===== config.mk =====
export PLATFORM = ihp-sg13g2
export DESIGN_NAME = demux1to4_stream
export DESIGN_NICKNAME = d
export VERILOG_FILES = /design/src/rtl/demux1to4_stream.sv
export SDC_FILE = /design/constraint.sdc
export NUM_CORES = 1
export LEC_CHECK = 0
export ABC_AREA = 1
export BUFFER_PORTS_ARGS = -buffer_cell sg13g2_buf_4
export CAP_MARGIN = 20
export CORE_MARGIN = 20
export CORE_UTILIZATION = 33
export CTS_BUF_LIST = sg13g2_buf_4 sg13g2_buf_8 sg13g2_buf_16
export CTS_CLUSTER_SIZE = 6
export DETAILED_ROUTE_END_ITERATION = 6
export GPL_TIMING_DRIVEN = 0
export PLACE_DENSITY = 0.54
export SLEW_MARGIN = 20
export SYNTH_ARGS = -nofsm -noshare
export SYNTH_HDL_FRONTEND = slang
export SYNTH_SLANG_ARGS = --single-unit
export TNS_END_PERCENT = 30

===== constraint.sdc =====
create_clock -name clk -period 1.2 [get_ports clk]
set_input_delay 0.06 -clock clk [delete_from_list [all_inputs] [get_ports clk]]
set_output_delay 0.06 -clock clk [all_outputs]
set_load 0.05 [all_outputs]

===== src/rtl/demux1to4_stream.sv =====
// -----------------------------------------------------------------------------
// demux1to4_stream
//
// Purpose:
//   Registered 1-to-4 stream demultiplexer. One W-bit valid/ready input stream
//   is steered into one of four output holding registers. Each output has its
//   own valid/ready handshake. Latency is one cycle. No word is lost, and none
//   is duplicated, under backpressure.
//
// Optional feature (compile-time macro DEMUX_AUTO_SEL_EN):
//   When defined, a 2-bit round-robin pointer replaces the s input as the
//   destination index. The pointer advances on every accepted word. When the
//   pointed-at channel is full and not ready, the block stalls; it never skips
//   ahead to another channel.
//   When undefined, each accepted word is routed to the channel given by s.
//
// Ports:
//   clk        in   1   rising-edge clock
//   rst_n      in   1   asynchronous active-low reset
//   s          in   2   destination select (sampled on accept; unused in auto mode)
//   in_data    in   W   input word
//   in_valid   in   1   input word present
//   in_ready   out  1   block can accept in_data this cycle (combinational)
//   f0..f3     out  W   channel holding registers
//   out_valid  out  4   bit k set: fk holds an undelivered word
//   out_ready  in   4   bit k set: consumer k takes fk this cycle
//   acc_cnt    out  8   total accepted words, modulo 256
// -----------------------------------------------------------------------------
module demux1to4_stream #(
    parameter int W = 3
) (
    input  logic         clk,
    input  logic         rst_n,
    input  logic [1:0]   s,
    input  logic [W-1:0] in_data,
    input  logic         in_valid,
    output logic         in_ready,
    output logic [W-1:0] f0,
    output logic [W-1:0] f1,
    output logic [W-1:0] f2,
    output logic [W-1:0] f3,
    output logic [3:0]   out_valid,
    input  logic [3:0]   out_ready,
    output logic [7:0]   acc_cnt
);

    logic [1:0]   dst;          // destination channel for this cycle
    logic         accept;       // input handshake completes this cycle
    logic [W-1:0] f_all [4];    // per-channel holding registers, gathered
    logic [3:0]   valid_all;    // per-channel FULL flags, gathered
    logic [7:0]   acc_cnt_q;
    logic [7:0]   acc_cnt_d;

`ifdef DEMUX_AUTO_SEL_EN
    logic [1:0] ptr_q;
    logic [1:0] ptr_d;
    logic       unused_s;

    // s has no role when the pointer steers the data.
    assign unused_s = ^s;
    assign dst      = ptr_q;

    // The pointer only moves when a word is actually taken, so a stalled
    // channel keeps the pointer parked on it (no skipping).
    always_comb begin
        ptr_d = ptr_q + {1'b0, accept};
    end

    always_ff @(posedge clk or negedge rst_n) begin
        if (!rst_n) begin
            ptr_q <= 2'd0;
        end else begin
            ptr_q <= ptr_d;
        end
    end
`else
    assign dst = s;
`endif

    // A full destination can still take a new word in the same cycle that its
    // consumer drains the old one, which gives full throughput on one channel.
    assign in_ready = ~valid_all[dst] | out_ready[dst];
    assign accept   = in_valid & in_ready;

    genvar gi;
    generate
        for (gi = 0; gi < 4; gi++) begin : g_ch
            logic         load;
            logic [W-1:0] f_q;
            logic [W-1:0] f_d;
            logic         valid_q;
            logic         valid_d;

            assign load = accept & (dst == 2'(gi));

            // A load wins over a drain: the old word leaves on out_ready while
            // the new word arrives, and valid stays set.
            always_comb begin
                f_d     = f_q;
                valid_d = valid_q & ~out_ready[gi];
                if (load) begin
                    f_d     = in_data;
                    valid_d = 1'b1;
                end
            end

            always_ff @(posedge clk or negedge rst_n) begin
                if (!rst_n) begin
                    f_q     <= '0;
                    valid_q <= 1'b0;
                end else begin
                    f_q     <= f_d;
                    valid_q <= valid_d;
                end
            end

            assign f_all[gi]     = f_q;
            assign valid_all[gi] = valid_q;
        end
    endgenerate

    always_comb begin
        acc_cnt_d = acc_cnt_q + {7'd0, accept};
    end

    always_ff @(posedge clk or negedge rst_n) begin
        if (!rst_n) begin
            acc_cnt_q <= 8'd0;
        end else begin
            acc_cnt_q <= acc_cnt_d;
        end
    end

    assign f0        = f_all[0];
    assign f1        = f_all[1];
    assign f2        = f_all[2];
    assign f3        = f_all[3];
    assign out_valid = valid_all;
    assign acc_cnt   = acc_cnt_q;

endmodule


==> insert_results.sql, run 1 <==
INSERT INTO impl_metrics (metric_group, metric, value, unit) VALUES
('floorplanning', 'fp.coreArea', '5520', 'µm²'),
('global_routing', 'antenna_violations_before_repair', '0', ''),
('placement', 'io_buffers', '36', ''),
('cells_and_area', 'layout.cells.most_common', 'sg13g2_buf_4', ''),
('worst_setup_path', 'critPathMaxStageDelay', '190', 'ps'),
('power', 'max-vdd-ir-drop', '0.0125', 'V'),
('cells_and_area', 'antenna-diode-count', '0', ''),
('cells_and_area', 'design.final.nets', '178', ''),
('yosys', 'syn-num-nets', '123', ''),
('worst_setup_path', 'worst-endpoint-arrival', '1230', 'ps'),
('yosys', 'post_synth_xor_area_fraction', '2.96', '%'),
('yosys', 'synthSimpleGateAreaFrac', '21.9', '%'),
('sta', 'number_of_max_fanout_violations_in_the_final_report', '0', ''),
('cells_and_area', 'fin_area', '2710', 'µm²'),
('sta', 'period_needed', '1170', 'ps'),
('yosys', 'synth-compound-area-share', '8.80', '%'),
('yosys', 'synth.yosys.warnings', '1', ''),
('cells_and_area', 'multiInputGateArea', '680', 'µm²'),
('floorplanning', 'design.die.area', '13700', 'µm²'),
('floorplanning', 'fp.dieH', '117', 'µm'),
('worst_setup_path', 'endpoint_kind', 'flip-flop', ''),
('cells_and_area', 'syn2layout_area_growth', '38.5', '%'),
('detailed_routing', 'drt-initial-drc-count', '49', ''),
('global_routing', 'grt_max_degree', '9', ''),
('yosys', 'largest_family_of_logic_cells_by_synthesized_area', 'simple AND/OR/NAND/NOR gates', ''),
('placement', 'place.gp.congestion', '0.501', ''),
('detailed_routing', 'detailed_route_drc_error_count', '0', ''),
('global_routing', 'gr_ovfl_total', '0', ''),
('detailed_routing', 'drt-wirelength-per-cell', '23.6', 'µm'),
('worst_setup_path', 'crit_chain', 'nor2b_2 -> nor2_2 -> nand2_2 -> nand2_2 -> nand4_1 -> buf_4 -> buf_4 -> nor4_2 -> nand4_1 -> nand2_1', ''),
('cells_and_area', 'fillerInstances', '333', ''),
('clock_tree', 'root_buffer', 'sg13g2_buf_4', ''),
('clock_tree', 'tritoncts', 'done', ''),
('floorplanning', 'row_count', '19', ''),
('sta', 'fmax', '858', 'MHz'),
('outcome', 'outcome', 'completed', ''),
('cells_and_area', 'final-instance-count-excl-fill', '164', ''),
('worst_setup_path', 'cp.buffers_inverters', '2', ''),
('yosys', 'ys_dominant_reg_cell', 'sg13g2_dfrbpq_1', ''),
('worst_setup_path', 'crit_family', 'simple AND/OR/NAND/NOR gates', ''),
('floorplanning', 'initial_core_util', '35.5', '%'),
('yosys', 'synth.mux.area_fraction', '0', '%'),
('clock_tree', 'clkLatencyLatePin', '190', 'ps'),
('cells_and_area', 'final_cell_mix', 'sg13g2_buf_4 (44), sg13g2_dfrbpq_1 (20), sg13g2_o21ai_1 (17)', ''),
('sta', 'worst_pin_slew', '239', 'ps'),
('clock_tree', 'cts_buffers', '5', ''),
('power', 'static-leakage-power', '191', 'nW'),
('placement', 'place_inst', '151', ''),
('floorplanning', 'taps', '0', ''),
('detailed_routing', 'detail-route-antenna-nets', '0', ''),
('yosys', 'postSynthRegisterBits', '24', ''),
('sta', 'max-slew-margin-rel', '90.5', '%'),
('sta', 'grt_setup_unrepaired', 'true', ''),
('worst_setup_path', 'critical-path-slowest-cell', 'sg13g2_dfrbpq_2', ''),
('clock_tree', 'clk_path_buf_depth', '2', ''),
('min_path', 'worst_hold_path_type', 'in -> reg', ''),
('cells_and_area', 'post_route_cells_drive_above_1_share', '42.7', '%'),
('detailed_routing', 'routed-via-count', '870', ''),
('placement', 'placed_area', '2510', 'µm²'),
('cells_and_area', 'ff_latch_area', '1180', 'µm²'),
('worst_setup_path', 'worstPathMaxFanout', '3', ''),
('power', 'power.density', '1000', 'nW/µm²'),
('yosys', 'syn_area', '1960', 'µm²'),
('detailed_routing', 'totalWireLength', '3880', 'µm'),
('sta', 'setup_violations', '0', ''),
('detailed_routing', 'first_pass_iteration_count_of_the_detailed_router', '4', ''),
('sta', 'report.final.slew_viol_count', '0', ''),
('worst_setup_path', 'timing.critical_path.from_type', 'flip-flop', ''),
('sta', 'final_worst_path_period_share', '97.1', '%'),
('worst_setup_path', 'critical_path_class', 'reg -> reg', ''),
('global_routing', 'grt_util_all_layers', '4.10', '%');
[final cells by class]
| cell class | count | share of cell area (%) |
|---|---|---|
| Buffer | 5 | 1.34 |
| Multi-Input combinational cell | 68 | 25.1 |
| Sequential cell | 24 | 43.6 |
| Clock buffer | 5 | 2.67 |
| Inverter | 13 | 3.48 |
| Timing Repair Buffer | 49 | 23.9 |
[timing repair]
action                                  4_1_cts  5_1_grt
endpoints found under the hold margin         0        1
hold buffers                                  0        1
gates resized for setup                       0       13
pin swaps                                     0        8
endpoints found under the setup margin        3       13
setup buffers                                 2        6
[cell usage after synthesis (3+ instances only)]
library cell | instances | area [µm²]
sg13g2_buf_1 | 6 | 43.5
sg13g2_nor2b_1 | 3 | 27.2
sg13g2_nand2_2 | 5 | 54.4
sg13g2_o21ai_1 | 17 | 154
sg13g2_inv_1 | 11 | 59.9
sg13g2_nand3_1 | 5 | 45.4
sg13g2_nand2_1 | 16 | 116
sg13g2_dfrbpq_1 | 24 | 1180
sg13g2_nor2_2 | 4 | 43.5
sg13g2_nand4_1 | 3 | 32.7
[layer usage]
metal / up-vias / routed length [µm] / track usage, %
Metal3: 4 / 1680 / 6.60
Metal5: - / 0 / 0
Metal1: 482 / - / -
Metal4: 0 / 20 / 0
Metal2: 384 / 2180 / 10.3
[state kept, by name, summed over array words and instances (netlist names)]
name / flops
f0: 3
f2: 3
f3: 3
f1: 3
g_ch.valid_q: 4
acc_cnt: 8
[metrics by stage]
stage                     setup TNS [ps]  setup WS (ps)  power [mW]  util, %  hold slack [ps]
after global routing                -179          -75.8        2.85     49.2             13.6
after CTS                              0           22.6        2.74     47.2             2.30
after global placement              -125          -70.4        2.39     45.0              212
after floorplan                    -39.9          -23.3        2.03        -              134
after detailed placement            -274           -115        2.40     45.5              213
final                                  0           35.0        2.73     49.2             18.4
[cells by family (layout without fill, tap and decap cells)]
kind of cell	after synthesis	after routing
buf+inv	19	72
xor+xnor	4	4
flops	24	24
simple gates	45	45
compound gates	19	19
[path summary, 6_finish.rpt]
| check | startpoint | end | slack (ps) | cells after the start |
|---|---|---|---|---|
| max reg2reg | g_ch[2].valid_q | acc_cnt[7] | 30 | 10 |
| max | g_ch[2].valid_q | acc_cnt[7] | 30 | 10 |
| max in group asynchronous | rst_n | f0[1] | 730 | 3 |
| min in group asynchronous | rst_n | f1[0] | 160 | 2 |
| min | out_ready[1] | g_ch[1].valid_q | 20 | 2 |
| min reg2reg | f1[1] | f1[1] | 300 | 2 |
[report_power, final]
group	switching (mW)	internal (mW)
clock network	0.164	0.154
registers	0.107	1.38
logic	0.569	0.355
total	0.840	1.89
[worst register-to-register path, delay by kind of cell (launching register included)]
family / cells / stage delay [ps]
flops: 1 / 190
simple gates: 8 / 660
buf+inv: 2 / 180
Power figures use the tool's default switching activity.
==> run 2, diff against run 1 <==
CORE_MARGIN = unset   (was 20)
SLEW_MARGIN = unset   (was 20)
==> insert_results.sql, run 2 (synthesis results as in run 1) <==
INSERT INTO impl_metrics (metric_group, metric, value, unit) VALUES
('sta', 'period_needed', '1120', 'ps'),
('power', 'seq_power_share', '54.8', '%'),
('worst_setup_path', 'worst-r2r-cell-count', '10', ''),
('worst_setup_path', 'crit_family', 'simple AND/OR/NAND/NOR gates', ''),
('worst_setup_path', 'critical_path_class', 'reg -> reg', ''),
('global_routing', 'grt_use_metal4', '0', '%'),
('detailed_routing', 'drt-initial-drc-count', '37', ''),
('floorplanning', 'initial_core_util', '33.8', '%'),
('placement', 'io_buffers', '36', ''),
('global_routing', 'grt_util_all_layers', '4.46', '%'),
('worst_setup_path', 'worst-endpoint-arrival', '1200', 'ps'),
('floorplanning', 'taps', '0', ''),
('clock_tree', 'clk_path_buf_depth', '2', ''),
('cells_and_area', 'ff_latch_area', '1180', 'µm²'),
('cells_and_area', 'finalCoreUtilization', '46.2', '%'),
('sta', 'worst_pin_slew', '227', 'ps'),
('cells_and_area', 'layout.cells.most_common', 'sg13g2_buf_4', ''),
('clock_tree', 'root_buffer', 'sg13g2_buf_4', ''),
('cells_and_area', 'final-instance-count-excl-fill', '164', ''),
('power', 'power_switching', '0.841', 'mW'),
('power', 'total_power', '2.72', 'mW'),
('worst_setup_path', 'timing.critical_path.from_type', 'flip-flop', ''),
('sta', 'number_of_max_fanout_violations_in_the_final_report', '0', ''),
('cells_and_area', 'fin_area', '2680', 'µm²'),
('floorplanning', 'fp.dieH', '112', 'µm'),
('power', 'power.combinational.fraction', '33.5', '%'),
('floorplanning', 'fp.coreArea', '5810', 'µm²'),
('cells_and_area', 'antenna-diode-count', '0', ''),
('placement', 'placed_area', '2510', 'µm²'),
('worst_setup_path', 'cp.buffers_inverters', '1', ''),
('sta', 'finalHoldViolations', '0', ''),
('placement', 'dp_hpwl', '2960', 'µm'),
('placement', 'place.gp.congestion', '0.486', ''),
('global_routing', 'grt_util_metal2', '10.8', '%'),
('global_routing', 'gr_ovfl_total', '0', ''),
('global_routing', 'via_count_of_the_first_global_routing_pass', '880', ''),
('cells_and_area', 'syn2layout_area_growth', '36.9', '%'),
('detailed_routing', 'via_per_instance_ratio', '5.26', ''),
('cells_and_area', 'design.final.nets', '178', ''),
('power', 'power.switching_fraction', '30.9', '%'),
('detailed_routing', 'drt-wirelength-per-cell', '23.0', 'µm'),
('clock_tree', 'clkLatencyLatePin', '190', 'ps'),
('detailed_routing', 'routed-via-count', '863', ''),
('detailed_routing', 'detail-route-antenna-nets', '0', ''),
('worst_setup_path', 'critPathCapture', 'acc_cnt[7]', ''),
('cells_and_area', 'multiInputGateArea', '677', 'µm²'),
('global_routing', 'grt_util_metal3', '7.48', '%'),
('run', 'max-cap-violations', '0', ''),
('sta', 'report.final.slew_viol_count', '0', ''),
('clock_tree', 'tritoncts_num_sinks', '24', ''),
('cells_and_area', 'max_ffs_per_register', '8', ''),
('sta', 'grt_setup_unrepaired', 'true', ''),
('detailed_routing', 'first_pass_iteration_count_of_the_detailed_router', '4', ''),
('power', 'internal_power', '1.88', 'mW'),
('outcome', 'outcome', 'completed', ''),
('sta', 'setup_violations', '0', ''),
('cells_and_area', 'final_cell_mix', 'sg13g2_buf_4 (43), sg13g2_dfrbpq_1 (22), sg13g2_o21ai_1 (17)', ''),
('power', 'clkPwrFrac', '11.7', '%'),
('sta', 'final_worst_path_period_share', '93.4', '%'),
('detailed_routing', 'totalWireLength', '3770', 'µm'),
('power', 'static-leakage-power', '211', 'nW'),
('floorplanning', 'io_pins', '37', ''),
('worst_setup_path', 'critPathRequiredTime', '1280', 'ps'),
('worst_setup_path', 'worstPathMaxFanout', '3', ''),
('sta', 'fin_worst_skew', '2.72', 'ps'),
('worst_setup_path', 'r2r_end', 'acc_cnt[7]', ''),
('clock_tree', 'tritoncts', 'done', ''),
('worst_setup_path', 'critical-path-slowest-cell', 'sg13g2_dfrbpq_2', ''),
('cells_and_area', 'post_route_cells_drive_above_1_share', '40.2', '%'),
('worst_setup_path', 'critical_path_cell_count', '10', ''),
('clock_tree', 'clk_pin_slew_worst_paths', '50', 'ps'),
('global_routing', 'grt_max_degree', '9', ''),
('floorplanning', 'design.die.area', '12600', 'µm²'),
('worst_setup_path', 'endpoint_kind', 'flip-flop', ''),
('power', 'power.density', '1010', 'nW/µm²'),
('clock_tree', 'number_of_buffers_inserted_by_hold_repair_at_cts', '0', ''),
('placement', 'place_inst', '151', ''),
('worst_setup_path', 'worstReg2RegStart', 'g_ch[2].valid_q', ''),
('global_routing', 'antenna_violations_before_repair', '0', ''),
('min_path', 'worst_hold_path_type', 'in -> reg', ''),
('power', 'max-vdd-ir-drop', '0.00978', 'V'),
('worst_setup_path', 'worstSetupStartpoint', 'g_ch[2].valid_q', ''),
('worst_setup_path', 'regToRegSetupSlack', '80', 'ps'),
('clock_tree', 'cts_htree_levels', '2', ''),
('sta', 'hold_ws', '13.6', 'ps'),
('sta', 'fmax', '892', 'MHz'),
('cells_and_area', 'fillerInstances', '358', ''),
('worst_setup_path', 'crit_chain', 'nor2b_2 -> nor2_2 -> nand2_2 -> nand2_2 -> nand4_1 -> buf_4 -> nor3_2 -> nand4_1 -> nand2_1 -> nand2_1', ''),
('global_routing', 'wire_length_of_the_first_global_routing_pass', '5880', 'µm'),
('floorplanning', 'chip_width', '112', 'µm'),
('sta', 'max-slew-margin-rel', '90.9', '%'),
('global_routing', 'grt_busiest_layer', 'Metal2', ''),
('worst_setup_path', 'critPathMaxStageDelay', '190', 'ps'),
('detailed_routing', 'detailed_route_drc_error_count', '0', ''),
('clock_tree', 'cts_buffers', '5', ''),
('floorplanning', 'row_count', '20', '');
==> run 2: layout make-up <==
class / count / share of cell area, %
flip-flops and latches: 24 / 43.9
plain buffers: 4 / 1.08
multi-input cells: 68 / 25.2
clock buffers: 5 / 2.70
inverters: 13 / 3.25
repair buffers: 50 / 23.8
==> run 2: worst min path at each step <==
stage	startpoint	to	slack (ps)	cells after the start
6_report	out_ready[3]	g_ch[3].valid_q	10	2
5_1_grt	out_ready[0]	g_ch[0].valid_q	5	2
4_1_cts	out_ready[3]	g_ch[3].valid_q	9	2
2_1_floorplan	out_ready[0]	g_ch[0].valid_q	130	1
3_3_place_gp	out_ready[0]	g_ch[0].valid_q	210	2
3_5_place_dp	out_ready[3]	g_ch[3].valid_q	210	2
==> run 2: per-stage QoR <==
step | setup WS [ps] | TNS (ps)
2_1_floorplan | -23.3 | -39.9
3_3_place_gp | -64.6 | -114
3_5_place_dp | -53.5 | -105
4_1_cts | 3.14 | 0
5_1_grt | -35.1 | -46.3
6_report | 79.1 | 0
==> run 2: worst register-to-register path, stage by stage, from the launching register on <==
cell             delay [ps]
sg13g2_dfrbpq_2         190
sg13g2_nor2b_2           80
sg13g2_nor2_2            50
sg13g2_nand2_2           50
sg13g2_nand2_2           40
sg13g2_nand4_1          100
sg13g2_buf_4            110
sg13g2_nor3_2           110
sg13g2_nand4_1          150
sg13g2_nand2_1           60
sg13g2_nand2_1           50
==> run 2: per-layer routing <==
layer,up-vias,wire length (µm)
Metal1,483,-
Metal2,374,2020
Metal3,6,1730
Metal4,0,16
Metal5,-,0
==> run 2: power groups by stage <==
| stage | clock network, mW | registers (mW) | logic, mW |
|---|---|---|---|
| global route | 0.373 | 1.51 | 0.966 |
| detailed placement | 0 | 1.50 | 0.898 |
| global placement | 0 | 1.49 | 0.893 |
| finish | 0.319 | 1.49 | 0.911 |
| CTS | 0.330 | 1.49 | 0.914 |
| floorplan | 0 | 1.81 | 0.213 |
==> run 2: repair_timing <==
action	CTS	global route
cloned	0	0
setup buffers	2	8
resized for setup	0	8
endpoints found under the setup margin	3	14
pin swaps	0	8
==> run 3, diff against run 2 <==
SETUP_SLACK_MARGIN = 0.05   (was unset)
SKIP_CTS_REPAIR_TIMING = 1   (was unset)
clock period = 1.3 ns   (was 1.2 ns; I/O delays follow)
==> insert_results.sql, run 3 (synthesis results as in run 1) <==
INSERT INTO impl_metrics (metric_group, metric, value, unit) VALUES
('outcome', 'outcome', 'completed', ''),
('clock_tree', 'root_buffer', 'sg13g2_buf_4', ''),
('detailed_routing', 'totalWireLength', '3810', 'µm'),
('power', 'clkPwrFrac', '11.6', '%'),
('cells_and_area', 'final_cell_mix', 'sg13g2_buf_4 (42), sg13g2_dfrbpq_1 (24), sg13g2_o21ai_1 (17)', ''),
('run', 'max-cap-violations', '0', ''),
('sta', 'setup_violations', '0', ''),
('floorplanning', 'design.die.area', '12600', 'µm²'),
('clock_tree', 'clk_path_buf_depth', '2', ''),
('power', 'static-leakage-power', '214', 'nW'),
('worst_setup_path', 'worstPathMaxFanout', '4', ''),
('cells_and_area', 'final-instance-count-excl-fill', '157', ''),
('sta', 'grt_setup_unrepaired', 'true', ''),
('floorplanning', 'taps', '0', ''),
('worst_setup_path', 'worst-endpoint-arrival', '1230', 'ps'),
('placement', 'io_buffers', '36', ''),
('detailed_routing', 'drt-initial-drc-count', '42', ''),
('sta', 'worst_slack', '144', 'ps'),
('detailed_routing', 'routed-via-count', '855', ''),
('worst_setup_path', 'critPathRequiredTime', '1380', 'ps'),
('power', 'max-vdd-ir-drop', '0.0211', 'V'),
('worst_setup_path', 'critPathMaxStageDelay', '180', 'ps'),
('sta', 'fin_worst_skew', '3.71', 'ps'),
('floorplanning', 'fp.coreArea', '5810', 'µm²'),
('cells_and_area', 'ff_latch_area', '1180', 'µm²'),
('min_path', 'worst_hold_path_type', 'in -> reg', ''),
('cells_and_area', 'fin_area', '2610', 'µm²'),
('sta', 'period_needed', '1160', 'ps'),
('cells_and_area', 'finalCoreUtilization', '44.9', '%'),
('power', 'seq_power_share', '54.9', '%'),
('floorplanning', 'chip_width', '112', 'µm'),
('clock_tree', 'tritoncts', 'done', ''),
('sta', 'report.final.slew_viol_count', '0', ''),
('placement', 'placed_area', '2510', 'µm²'),
('power', 'total_power', '2.49', 'mW'),
('global_routing', 'grt_max_degree', '9', ''),
('sta', 'hold_ws', '19.9', 'ps'),
('power', 'power.combinational.fraction', '33.5', '%'),
('clock_tree', 'cts_buffers', '5', ''),
('global_routing', 'gr_ovfl_total', '0', ''),
('sta', 'final_worst_path_period_share', '89.0', '%'),
('detailed_routing', 'first_pass_iteration_count_of_the_detailed_router', '4', ''),
('power', 'internal_power', '1.72', 'mW'),
('cells_and_area', 'antenna-diode-count', '0', ''),
('cells_and_area', 'fillerInstances', '365', ''),
('sta', 'number_of_max_fanout_violations_in_the_final_report', '0', ''),
('sta', 'fmax', '865', 'MHz'),
('sta', 'worst_pin_slew', '243', 'ps'),
('global_routing', 'via_count_of_the_first_global_routing_pass', '933', ''),
('worst_setup_path', 'critical_path_class', 'reg -> reg', ''),
('global_routing', 'wire_length_of_the_first_global_routing_pass', '5940', 'µm'),
('power', 'power.switching_fraction', '30.8', '%'),
('worst_setup_path', 'crit_family', 'simple AND/OR/NAND/NOR gates', ''),
('floorplanning', 'fp.dieH', '112', 'µm'),
('sta', 'max-slew-margin-rel', '90.3', '%'),
('worst_setup_path', 'timing.critical_path.from_type', 'flip-flop', ''),
('clock_tree', 'clkLatencyLatePin', '190', 'ps'),
('worst_setup_path', 'cp.buffers_inverters', '2', ''),
('cells_and_area', 'design.final.nets', '171', ''),
('clock_tree', 'tritoncts_num_sinks', '24', ''),
('sta', 'finalHoldViolations', '0', ''),
('placement', 'pre_cts_ws', '-29.0', 'ps'),
('floorplanning', 'io_pins', '37', ''),
('placement', 'place_inst', '151', ''),
('floorplanning', 'initial_core_util', '33.8', '%'),
('cells_and_area', 'post_route_cells_drive_above_1_share', '37.6', '%'),
('worst_setup_path', 'critical-path-slowest-cell', 'sg13g2_dfrbpq_1', ''),
('detailed_routing', 'drt-wirelength-per-cell', '24.3', 'µm'),
('detailed_routing', 'detailed_route_drc_error_count', '0', ''),
('global_routing', 'grt_util_all_layers', '4.49', '%'),
('power', 'power.density', '957', 'nW/µm²'),
('placement', 'place.gp.congestion', '0.467', ''),
('power', 'power_switching', '0.768', 'mW'),
('clock_tree', 'cts_htree_levels', '2', ''),
('worst_setup_path', 'endpoint_kind', 'flip-flop', ''),
('detailed_routing', 'via_per_instance_ratio', '5.45', ''),
('clock_tree', 'clk_pin_slew_worst_paths', '50', 'ps'),
('cells_and_area', 'syn2layout_area_growth', '33.0', '%'),
('cells_and_area', 'layout.cells.most_common', 'sg13g2_buf_4', ''),
('cells_and_area', 'max_ffs_per_register', '8', ''),
('detailed_routing', 'detail-route-antenna-nets', '0', ''),
('cells_and_area', 'multiInputGateArea', '664', 'µm²'),
('floorplanning', 'row_count', '20', ''),
('sta', 'setup-tns-final', '0', 'ps'),
('placement', 'dp_hpwl', '3060', 'µm'),
('worst_setup_path', 'crit_chain', 'inv_1 -> nor3_1 -> nor2_2 -> nand2_2 -> nand2_2 -> nand4_1 -> buf_4 -> nor3_2 -> nand4_1 -> nand2_1 -> nand2_1', ''),
('global_routing', 'antenna_violations_before_repair', '0', '');
[run 3: cell types whose count changed in the layout (fill, tap and decap cells not counted), moves of 2 or more]
| cell | delta |
|---|---|
| sg13g2_buf_1 | -7 |
| sg13g2_dfrbpq_2 | -2 |
| sg13g2_inv_2 | -3 |
| sg13g2_dfrbpq_1 | +2 |
| sg13g2_inv_1 | +3 |
[run 3: layer usage]
metal	GRT usage (%)	wire length, µm	vias up
Metal5	0	0	-
Metal4	0.154	108	0
Metal3	6.99	1600	13
Metal2	11.4	2100	372
Metal1	-	-	470
[run 3: worst paths after layout]
kind / start / endpoint / slack, ps / depth (start not counted)
max in group asynchronous: rst_n / f3[0] / 590 / 4
hold reg to reg: f3[2] / f3[2] / 300 / 2
setup reg to reg: g_ch[0].valid_q / acc_cnt[7] / 140 / 11
setup / recovery: g_ch[0].valid_q / acc_cnt[7] / 140 / 11
hold / removal: out_ready[1] / g_ch[1].valid_q / 20 / 2
min in group asynchronous: rst_n / g_ch[2].valid_q / 190 / 2
[run 3: area by class of cell]
type                       instances  area share [%]
sequential                        24            45.1
multi-input combinational         68            25.5
timing repair buffer              42            22.0
inverter                          13            3.13
clock buffer                       5            2.79
buffer                             5            1.46
[run 3: power by group through the flow]
stage / sequential, mW / combinational (mW) / clock, mW
finish: 1.37 / 0.834 / 0.290
global route: 1.39 / 0.884 / 0.325
CTS: 1.37 / 0.835 / 0.300
detailed placement: 1.38 / 0.831 / 0
global placement: 1.38 / 0.825 / 0
floorplan: 1.67 / 0.196 / 0
[run 3: worst reg2reg max path, delay by kind of cell, from the launching register on]
family                 cells  stage delay (ps)
flip-flops                 1              180
buffers and inverters      2              160
AND/OR/NAND/NOR            9              700
